<file path="config.mk">
export PLATFORM = ihp-sg13g2
export DESIGN_NAME = decode_sequencer
export DESIGN_NICKNAME = d
export VERILOG_FILES = /design/src/rtl/decode_sequencer.sv
export SDC_FILE = /design/constraint.sdc
export NUM_CORES = 1
export LEC_CHECK = 0
export ABC_AREA = 1
export CORE_AREA = 18 18 81 84
export CTS_BUF_LIST = sg13g2_buf_8
export DETAILED_ROUTE_END_ITERATION = 16
export DIE_AREA = 0 0 99 102
export DONT_BUFFER_PORTS = 1
export PLACE_DENSITY = 0.4
export SYNTH_ARGS = -nofsm -noshare
export SYNTH_HDL_FRONTEND = slang
export SYNTH_SLANG_ARGS = --single-unit
</file>
<file path="constraint.sdc">
create_clock -name clk -period 0.9 [get_ports clk]
set_input_delay 0.045 -clock clk [delete_from_list [all_inputs] [get_ports clk]]
set_output_delay 0.045 -clock clk [all_outputs]
set_load 0.02 [all_outputs]
</file>
<file path="src/rtl/decode_sequencer.sv">
// Instruction decode and sequencing control: walks IDLE -> LOAD -> EXEC, detours
// through MEM for loads/stores, and parks in HALT until the next init.
module decode_sequencer (
   input  logic       clk,
   input  logic       init,
   input  logic       start,
   input  logic [8:0] inst,
   input  logic       eq_flag,
   input  logic [7:0] rs_data,
   input  logic       mem_ack,
   output logic [1:0] rs_sel,
   output logic       pc_init,
   output logic       fetch_unit_en,
   output logic       branch,
   output logic       branchi,
   output logic [7:0] target,
   output logic [5:0] immediate,
   output logic       mem_req,
   output logic       mem_we,
   output logic       halted
);

   typedef enum logic [2:0] {
      S_IDLE = 3'd0,
      S_LOAD = 3'd1,
      S_EXEC = 3'd2,
      S_MEM  = 3'd3,
      S_HALT = 3'd4
   } state_t;

   state_t     state_q, state_d;
   logic       mem_we_q, mem_we_d;
   logic       armed_q, armed_d;
   logic [2:0] opcode;
   logic [1:0] sub;

   assign opcode = inst[8:6];
   assign sub    = inst[5:4];
   assign rs_sel = inst[1:0];

   // armed_q blocks a start that coincides with the first edge after reset release
   always_ff @(posedge clk or posedge init) begin
      if (init) begin
         state_q  <= S_IDLE;
         mem_we_q <= 1'b0;
         armed_q  <= 1'b0;
      end else begin
         state_q  <= state_d;
         mem_we_q <= mem_we_d;
         armed_q  <= armed_d;
      end
   end

   always_comb begin
      state_d       = state_q;
      mem_we_d      = mem_we_q;
      armed_d       = armed_q;
      pc_init       = 1'b0;
      fetch_unit_en = 1'b0;
      branch        = 1'b0;
      branchi       = 1'b0;
      target        = 8'd0;
      immediate     = 6'd0;
      mem_req       = 1'b0;
      mem_we        = 1'b0;
      halted        = 1'b0;

      case (state_q)
         S_IDLE: begin
            armed_d = 1'b1;
            if (armed_q && start) state_d = S_LOAD;
         end
         S_LOAD: begin
            pc_init = 1'b1;
            state_d = S_EXEC;
         end
         S_EXEC: begin
            if (inst == 9'b000000001) begin
               state_d = S_HALT;
            end else if (inst[8:2] == 7'b0000010) begin
               fetch_unit_en = 1'b1;
               branch        = 1'b1;
               target        = rs_data;
            end else if (inst[8:2] == 7'b0000001) begin
               fetch_unit_en = 1'b1;
               branch        = eq_flag;
               target        = eq_flag ? rs_data : 8'd0;
            end else if (opcode == 3'b010 && sub == 2'b11) begin
               fetch_unit_en = 1'b1;
               branchi       = eq_flag;
               immediate     = eq_flag ? {2'b00, inst[3:0]} : 6'd0;
            end else if (opcode == 3'b111) begin
               fetch_unit_en = 1'b1;
               branchi       = 1'b1;
               immediate     = inst[5:0];
            end else if (opcode == 3'b010 && !sub[1]) begin
               state_d  = S_MEM;
               mem_we_d = sub[0];
            end else begin
               fetch_unit_en = 1'b1;
            end
         end
         S_MEM: begin
            mem_req = 1'b1;
            mem_we  = mem_we_q;
            if (mem_ack) begin
               fetch_unit_en = 1'b1;
               state_d       = S_EXEC;
            end
         end
         S_HALT: begin
            halted = 1'b1;
         end
         default: begin
            state_d = S_IDLE;
         end
      endcase
   end

endmodule

</file>
==> results of run 1 <==
[timing repair]
item,4_1_cts,5_1_grt
pin swaps,3,1
setup buffers,5,5
setup endpoints to repair,17,21
gates resized for setup,8,14
[cell type report]
class,count,area [um^2]
timing repair buffer,35,318
clock inverter,1,5.44
fill,302,2730
clock buffer,3,70.8
sequential,5,249
multi-input combinational,54,515
inverter,19,118
[sequential cells by signal, summed over array words and instances (netlist names)]
signal / cells
mem_we_q: 1
armed_q: 1
state_q: 3
[path summary, 6_finish.rpt]
check,startpoint,endpoint,slack (ns),cells past startpoint
max in group asynchronous,init,armed_q,0.70,1
hold reg to reg,armed_q,armed_q,0.28,1
hold / removal,inst[4],mem_we_q,0.03,2
min in group asynchronous,init,state_q[1],0.18,1
setup reg to reg,state_q[1],state_q[0],0.01,9
setup / recovery,state_q[1],target[1],-0.04,7
[cells by family (layout without fill, tap and decap cells)]
| logic type | Yosys count | count (layout) | synth area share, % |
|---|---|---|---|
| AOI/OAI and AO/OA | 7 | 7 | 7.40 |
| and+or+nand+nor | 47 | 47 | 47.8 |
| DFF | 5 | 5 | 28.5 |
| buffers and inverters | 22 | 58 | 16.3 |
[placed cells by master, fill, tap and decap left out, drive strengths merged]
cell,count
o21ai,4
buf,38
nand3,4
dfrbpq,5
nand2,13
nand4,2
nor3,6
nor2,10
and2,1
a21oi,3
nand2b,1
inv,20
nor2b,10
[metal layers]
layer	wire length [um]	vias to the layer above	GRT usage, %
Metal5	0	-	0
Metal4	15	0	0.0470
Metal3	1160	7	6.02
Metal2	1370	254	8.13
Metal1	-	323	-
[metrics by stage]
step           worst slack, ns  cell area, um^2  setup TNS [ns]
6_report               -0.0407             1280          -0.224
5_1_grt                 -0.120             1280           -1.33
4_1_cts                -0.0486             1180          -0.271
3_5_place_dp            0.0207             1040               0
3_3_place_gp            0.0410             1040               0
2_1_floorplan           0.0613              858               0
[power by group through the flow]
stage | Sequential (uW) | Combinational [uW] | Clock (uW)
after global placement | 414 | 414 | 0
after CTS | 415 | 470 | 332
final | 419 | 546 | 327
after global routing | 424 | 608 | 347
after detailed placement | 413 | 418 | 0
after floorplan | 408 | 300 | 0
==> results.py, run 1 <==
metrics = {
    "floorplan": {
        "floorplan.core_area_um2": 4010,
        "fp.dieH_um": 102,
        "fp-row-count": 17,
        "num_tap_cells": 0,
        "start_util_pct": 21.4,
        "design.die.area_um2": 10100,
        "pin_count": 45,
        "fp.dieW_um": 99,
    },
    "sta": {
        "worst_hold_slack_ns": 0.0303,
        "fanout_violations": 0,
        "achievable-frequency_mhz": 1060,
        "setup_repair_after_global_routing_missed_its_margin": "true",
        "timing.final.crit_share_pct": 105,
        "hold_viol": 0,
        "layout_min_cycle_time_ns": 0.941,
        "slew_headroom_pct": 93.5,
        "setup_viol_count_final": 10,
        "final.setup_skew_ns": 0.00118,
        "tightest_slew_ns": 0.163,
        "pins_over_their_slew_limit": 0,
        "setup_ws_ns": -0.0407,
    },
    "final_layout": {
        "diodes": 0,
        "finish.cell_count_without_fillers": 117,
        "finalCoreUtilization_pct": 31.8,
        "fraction_of_final_layout_cells_with_drive_strength_greater_than_1_pct": 39.3,
        "syn_to_final_growth_pct": 48.6,
        "net_count_of_the_finished_layout": 140,
    },
    "synthesis": {
        "synthesis.area_per_instance_um2": 10.6,
        "yosysTopAreaCellShare_pct": 28.5,
        "netlist_instances": 81,
        "synthesis.area_um2": 858,
        "synthMostInstantiatedCell": "sg13g2_inv_1",
        "sequential_cell_area_fraction_in_the_yosys_report_pct": 28.5,
        "synth-warning-count": 1,
        "synthTopCellsByArea": "sg13g2_dfrbpq_1, sg13g2_nand2_1, sg13g2_inv_1",
        "yosys-top-cells-count": "sg13g2_inv_1, sg13g2_nand2_1, sg13g2_nor2_1, sg13g2_nor2b_1, sg13g2_dfrbpq_1",
        "synth.net_count": 103,
        "ys_dominant_reg_cell": "sg13g2_dfrbpq_1",
        "synth_largest_area_cell": "sg13g2_dfrbpq_1",
        "synth.distinct_cells": 19,
        "synth.ff_latch_count": 5,
    },
    "placed_design": {
        "port-buffer-count": 0,
        "dp_hpwl_um": 2150,
        "finalWeightedCongestion": 0.543,
        "dp_cells": 103,
    },
    "setup_path": {
        "cpPeakStageDelay_ns": 0.19,
        "worstSetupPathType": "flop to output pin",
        "worstPathMaxFanout": 4,
        "critPathTopFamily": "buffers and inverters",
        "arrival_ns": 0.90,
        "kind_of_launch_point_of_the_worst_setup_path": "flop",
        "critPathSlowestCell": "sg13g2_dfrbpq_2",
        "crit_buf_inv": 4,
        "cell_mode_on_critical_path": "sg13g2_buf_2",
        "worstSetupEndpointType": "output pin",
        "critical_path.cell_chain": "inv_4 -> nor3_2 -> nand4_1 -> buf_2 -> buf_4 -> nor2b_1 -> buf_2",
        "cp_data_required_time_ns": 0.85,
    },
    "clock_network": {
        "cts_tree": "done",
        "cts.hold.buffers_added": 0,
        "worst_skew_pair.late_latency_ns": 0.12,
        "ctsHtreeMaxLevel": 1,
        "cts.reportedPaths.clkPinSlew_ns": 0.02,
        "count_of_clock_tree_sinks": 5,
        "cts.root.buffer_cell": "sg13g2_buf_8",
        "cts_inserted_buffers": 3,
        "max_clock_buf_depth": 2,
    },
    "route": {
        "drt_wl_total_um": 2540,
        "num_vias": 584,
        "post_route_antenna_net_violation_count": 0,
        "routedWlPerCell_um": 21.7,
        "drc": 0,
        "first_drt_pass_iteration_count": 4,
        "detailedRoute.firstIterationViolations": 25,
        "vias_per_cell": 4.99,
    },
    "power": {
        "power.leakage_uw": 0.174,
        "overall_power_of_the_completed_layout_uw": 1290,
        "p_seq_share_pct": 32.5,
        "worst_ir_drop_on_vdd_mv": 9.16,
        "internal_power_uw": 869,
        "power_density_nw_per_um2": 1010,
        "switching_share_pct": 32.7,
        "clkPwrFrac_pct": 25.3,
        "combPwrFrac_pct": 42.3,
        "total_switching_power_uw": 423,
    },
    "global_route": {
        "via_count_of_the_first_global_routing_pass": 590,
        "wire_length_of_the_first_global_routing_pass_um": 3810,
        "overflow_after_grt": 0,
        "globalRouteTotalUtil_pct": 3.50,
        "grt_antenna_before_repair": 0,
        "grt_max_degree": 6,
    },
    "outcome": {
        "violations": "setup timing",
        "status": "finished, violations left",
    },
    "min_path": {
        "timing.hold.worst.class": "input pin to flop",
    },
    "run": {
        "drv.max_cap_violation_count": 0,
    },
}
Note: power is estimated with default switching activity, not from simulation.
==> inputs of run 2 (changes only) <==
Settings changed: SKIP_LAST_GASP set to 1.
==> run 2 against run 1 <==
Effect of this change: the run still ends with setup timing unresolved; routed wire length is 0.12% higher; setup slack gained 0.0043 ns; hold slack unchanged; via count up 0.34%; non-clock buffer count is the same; critical path type unchanged; largest power group unchanged; highest routed layer unchanged.
==> results.py, run 2 (synthesis results as in run 1) <==
metrics = {
    "setup_path": {
        "setup.worst_path.end": "target[1]",
        "kind_of_launch_point_of_the_worst_setup_path": "flop",
        "worstPathMaxFanout": 4,
        "crit_buf_inv": 4,
        "cpPeakStageDelay_ns": 0.19,
        "reg2reg_to": "state_q[0]",
        "r2r_setup_slack_ns": 0.01,
        "reg2reg_depth": 9,
        "worst_setup_path_startpoint": "state_q[1]",
        "worstSetupEndpointType": "output pin",
        "cell_mode_on_critical_path": "sg13g2_buf_2",
        "arrival_ns": 0.89,
        "worst_r2r_startpoint": "state_q[1]",
        "critPathTopFamily": "buffers and inverters",
        "critical_path.cell_chain": "inv_4 -> nor3_2 -> nand4_1 -> buf_2 -> buf_4 -> nor2b_1 -> buf_2",
        "critPathSlowestCell": "sg13g2_dfrbpq_2",
        "path_depth": 7,
        "cp_data_required_time_ns": 0.85,
        "worstSetupPathType": "flop to output pin",
    },
    "sta": {
        "achievable-frequency_mhz": 1070,
        "layout_min_cycle_time_ns": 0.936,
        "pins_over_their_slew_limit": 0,
        "setup_repair_after_global_routing_missed_its_margin": "true",
        "setup_tns_ns": -0.242,
        "worst_hold_slack_ns": 0.0303,
        "final.setup_skew_ns": 0.00118,
        "setup_viol_count_final": 10,
        "setup_ws_ns": -0.0364,
        "hold_viol": 0,
        "tightest_slew_ns": 0.163,
        "timing.final.crit_share_pct": 104,
        "fanout_violations": 0,
        "slew_headroom_pct": 93.5,
    },
    "floorplan": {
        "num_tap_cells": 0,
        "fp-row-count": 17,
        "start_util_pct": 21.4,
        "fp.dieW_um": 99,
        "design.die.area_um2": 10100,
        "floorplan.core_area_um2": 4010,
        "pin_count": 45,
        "fp.dieH_um": 102,
    },
    "global_route": {
        "via_count_of_the_first_global_routing_pass": 590,
        "grtUsagemetal2_pct": 8.13,
        "overflow_after_grt": 0,
        "wire_length_of_the_first_global_routing_pass_um": 3810,
        "grt.metal3_usage_pct": 6.02,
        "grt_max_degree": 6,
        "grt_antenna_before_repair": 0,
        "gr-max-usage-layer": "Metal2",
        "grt_use_metal4_pct": 0.0470,
        "globalRouteTotalUtil_pct": 3.50,
    },
    "final_layout": {
        "top_regs": "state_q (3), armed_q (1), mem_we_q (1)",
        "net_count_of_the_finished_layout": 140,
        "mostFrequentLayoutCells": "sg13g2_buf_2, sg13g2_inv_1, sg13g2_nand2_1, sg13g2_buf_1, sg13g2_nor2b_1",
        "finalCoreUtilization_pct": 31.7,
        "layout_commonest_cell": "sg13g2_buf_2",
        "diodes": 0,
        "syn_to_final_growth_pct": 48.2,
        "fraction_of_final_layout_cells_with_drive_strength_greater_than_1_pct": 38.5,
        "largest_reg_by_ff_count": "state_q",
        "largest_register_ffs": 3,
        "finish.cell_count_without_fillers": 117,
    },
    "clock_network": {
        "cts.reportedPaths.clkPinSlew_ns": 0.02,
        "cts_inserted_buffers": 3,
        "cts.root.buffer_cell": "sg13g2_buf_8",
        "ctsHtreeMaxLevel": 1,
        "worst_skew_pair.late_latency_ns": 0.12,
        "max_clock_buf_depth": 2,
        "cts.hold.buffers_added": 0,
        "cts_tree": "done",
        "count_of_clock_tree_sinks": 5,
    },
    "power": {
        "power_density_nw_per_um2": 1020,
        "power.leakage_uw": 0.174,
        "worst_ir_drop_on_vdd_mv": 9.16,
        "overall_power_of_the_completed_layout_uw": 1290,
    },
    "route": {
        "routedWlPerCell_um": 21.7,
        "num_vias": 586,
        "drt_wl_total_um": 2540,
        "post_route_antenna_net_violation_count": 0,
        "drc": 0,
        "detailedRoute.firstIterationViolations": 18,
        "first_drt_pass_iteration_count": 4,
        "vias_per_cell": 5.01,
    },
    "placed_design": {
        "dp_hpwl_um": 2150,
        "finalWeightedCongestion": 0.543,
        "port-buffer-count": 0,
        "dp_cells": 103,
    },
    "outcome": {
        "violations": "setup timing",
        "status": "finished, violations left",
    },
    "run": {
        "drv.max_cap_violation_count": 0,
    },
    "min_path": {
        "timing.hold.worst.class": "input pin to flop",
    },
}
## run 2: changes by cell type in the layout (fill, tap and decap cells not counted)
cell	delta
sg13g2_nor2b_1	+1
sg13g2_nor2b_2	-1
## run 2: power breakdown
| part | switching, uW | internal, uW |
|---|---|---|
| logic | 319 | 226 |
| registers | 24.6 | 395 |
| clock network | 79.1 | 247 |
| total | 423 | 868 |
## run 2: repair_timing
action                     4_1_cts  5_1_grt
setup endpoints to repair       17       21
cloned                           0        0
gates resized for setup          7       14
setup buffers                    5        5
pin swaps                        3        1
## run 2: cell type report
type	instances	area (um^2)
Sequential cell	5	249
Fill cell	303	2740
Timing Repair Buffer	35	318
Clock buffer	3	70.8
Multi-Input combinational cell	54	512
Inverter	19	118
Clock inverter	1	5.44
## run 2: layer usage
metal	part of all wire, %	up-vias	routed length, um
Metal1	-	323	-
Metal3	46	7	1160
Metal4	0.59	0	15
Metal2	54	256	1370
Metal5	0	-	0
## run 2: stage by stage
step	setup slack [ns]	instance area, um^2
4_1_cts	-0.0486	1180
6_report	-0.0364	1270
3_5_place_dp	0.0207	1040
5_1_grt	-0.118	1270
3_3_place_gp	0.0410	1040
2_1_floorplan	0.0613	858
## run 2: worst min-delay path by stage
| stage | cells past startpoint | startpoint | end |
|---|---|---|---|
| finish | 2 | inst[4] | mem_we_q |
| global route | 2 | inst[4] | mem_we_q |
| CTS | 2 | inst[4] | mem_we_q |
| detailed placement | 0 | inst[1] | rs_sel[1] |
| global placement | 0 | inst[1] | rs_sel[1] |
| floorplan | 2 | inst[4] | mem_we_q |
==> inputs of run 3 (changes only) <==
Settings changed: GPL_TIMING_DRIVEN set to 0.
==> run 3 against run 2 <==
Effect of this change: the flow still finishes with violations (setup timing); count of clock-buffer cells in the layout unchanged; final area down 8.3%; flip-flop and latch count unchanged; total power down 3.8%; global-route usage about the same; clock skew down 0.00082 ns; first-iteration DRC count up 17%; sequential power up 1%; critical path depth down 1; utilization down 2.6 points; critical path type unchanged; largest power group unchanged; highest routed layer unchanged.
==> results.py, run 3 (synthesis results as in run 1) <==
metrics = {
    "final_layout": {
        "layout_commonest_cell": "sg13g2_inv_1",
        "largest_reg_by_ff_count": "state_q",
        "fraction_of_final_layout_cells_with_drive_strength_greater_than_1_pct": 38.5,
        "net_count_of_the_finished_layout": 119,
        "finalCoreUtilization_pct": 29.1,
        "finish.instance_area_um2": 1170,
        "mostFrequentLayoutCells": "sg13g2_inv_1, sg13g2_nand2_1, sg13g2_buf_1, sg13g2_nor2b_2, sg13g2_nor2_2",
        "syn_to_final_growth_pct": 35.9,
        "largest_register_ffs": 3,
        "top_regs": "state_q (3), armed_q (1), mem_we_q (1)",
        "diodes": 0,
    },
    "placed_design": {
        "pre_cts_slack_ns": -0.110,
        "finalWeightedCongestion": 0.572,
        "detailed_place.area_um2": 858,
        "port-buffer-count": 0,
        "dp_hpwl_um": 2030,
    },
    "global_route": {
        "grt_max_degree": 10,
        "overflow_after_grt": 0,
        "wire_length_of_the_first_global_routing_pass_um": 3870,
        "globalRouteTotalUtil_pct": 3.51,
        "via_count_of_the_first_global_routing_pass": 552,
        "grt_antenna_before_repair": 0,
    },
    "min_path": {
        "timing.hold.worst.class": "input pin to flop",
    },
    "route": {
        "drt_wl_total_um": 2450,
        "routedWlPerCell_um": 25.5,
        "num_vias": 508,
        "detailedRoute.firstIterationViolations": 21,
        "post_route_antenna_net_violation_count": 0,
        "drc": 0,
        "first_drt_pass_iteration_count": 5,
        "vias_per_cell": 5.29,
    },
    "setup_path": {
        "kind_of_launch_point_of_the_worst_setup_path": "flop",
        "worstSetupPathType": "flop to output pin",
        "r2r_setup_slack_ns": 0.05,
        "setup.worst_path.end": "immediate[2]",
        "arrival_ns": 0.95,
        "worst_r2r_startpoint": "state_q[2]",
        "worst_setup_path_startpoint": "state_q[2]",
        "worstPathMaxFanout": 5,
        "reg2reg_depth": 7,
        "worstSetupEndpointType": "output pin",
        "reg2reg_to": "mem_we_q",
        "cp_data_required_time_ns": 0.85,
    },
    "clock_network": {
        "cts.reportedPaths.clkPinSlew_ns": 0.02,
        "count_of_clock_tree_sinks": 5,
        "cts_tree": "done",
        "cts_inserted_buffers": 3,
        "ctsHtreeMaxLevel": 1,
        "worst_skew_pair.late_latency_ns": 0.12,
        "max_clock_buf_depth": 2,
        "cts.root.buffer_cell": "sg13g2_buf_8",
    },
    "sta": {
        "final.setup_skew_ns": 0.000356,
        "setup_repair_after_global_routing_missed_its_margin": "true",
        "slew_headroom_pct": 87.7,
        "setup_viol_count_final": 15,
        "timing.final.crit_share_pct": 110,
        "worst_hold_slack_ns": 0.0336,
        "hold_viol": 0,
        "setup_ws_ns": -0.0907,
        "achievable-frequency_mhz": 1010,
        "layout_min_cycle_time_ns": 0.991,
        "tightest_slew_ns": 0.309,
        "fanout_violations": 0,
        "pins_over_their_slew_limit": 0,
    },
    "power": {
        "clkPwrFrac_pct": 25.9,
        "overall_power_of_the_completed_layout_uw": 1240,
        "worst_ir_drop_on_vdd_mv": 5.69,
        "total_switching_power_uw": 416,
        "internal_power_uw": 826,
        "p_seq_share_pct": 34.2,
        "combPwrFrac_pct": 39.9,
        "power.leakage_uw": 0.181,
        "switching_share_pct": 33.5,
        "power_density_nw_per_um2": 1060,
    },
    "floorplan": {
        "floorplan.core_area_um2": 4010,
        "start_util_pct": 21.4,
        "num_tap_cells": 0,
        "fp.dieW_um": 99,
        "design.die.area_um2": 10100,
        "pin_count": 45,
        "fp.dieH_um": 102,
        "fp-row-count": 17,
    },
    "outcome": {
        "status": "finished, violations left",
        "violations": "setup timing",
    },
    "run": {
        "drv.max_cap_violation_count": 0,
    },
}
## run 3: changes by cell type in the layout (fill, tap and decap cells not counted), sizes merged
cell	change
buf	-21
## run 3: layout make-up
cell class | instances | area, um^2
Timing Repair Buffer | 11 | 134
Inverter | 19 | 129
Buffer | 3 | 29.0
Sequential cell | 5 | 250
Fill cell | 296 | 2840
Clock inverter | 1 | 5.44
Clock buffer | 3 | 70.8
Multi-Input combinational cell | 54 | 548
## run 3: worst max-delay path: stages (launching register included)
cell and delay [ns]:
sg13g2_dfrbpq_2 0.20, sg13g2_nor3_2 0.15, sg13g2_buf_1 0.11, sg13g2_inv_2 0.04, sg13g2_nor2_2 0.15, sg13g2_inv_4 0.07, sg13g2_nor2_2 0.12
## run 3: worst min path at each step
| stage | startpoint | to | slack (ns) | cells past startpoint |
|---|---|---|---|---|
| finish | inst[4] | mem_we_q | 0.03 | 2 |
| floorplan | inst[4] | mem_we_q | 0.14 | 2 |
| global route | inst[4] | mem_we_q | 0.04 | 2 |
| CTS | inst[4] | mem_we_q | 0.03 | 2 |
| detailed placement | inst[4] | mem_we_q | 0.16 | 2 |
| global placement | inst[4] | mem_we_q | 0.16 | 2 |
## run 3: timing repair
action                                 in CTS  in global routing
endpoints found under the hold margin       0                  0
hold buffers                                0                  0
pin swaps                                   8                  9
gates resized for setup                    21                 13
setup endpoints to repair                  19                 20
setup buffers                               6                  6
## run 3: per-layer routing
layer | routed length (um) | global-route usage, %
Metal2 | 1270 | 8.32
Metal3 | 1120 | 5.72
Metal4 | 58 | 0.282
Metal5 | 0 | 0
## run 3: per-stage QoR
stage	cells	setup TNS [ns]
6_report	96	-0.880
3_5_place_dp	81	-0.569
4_1_cts	90	-1.53
3_3_place_gp	81	-0.528
5_1_grt	96	-2.09
2_1_floorplan	81	0
## run 3: power groups by stage
stage | logic (uW) | clock network (uW) | registers (uW)
2_1_floorplan | 300 | 0 | 408
3_3_place_gp | 367 | 0 | 411
3_5_place_dp | 367 | 0 | 413
4_1_cts | 445 | 328 | 424
5_1_grt | 562 | 341 | 429
6_report | 496 | 322 | 425
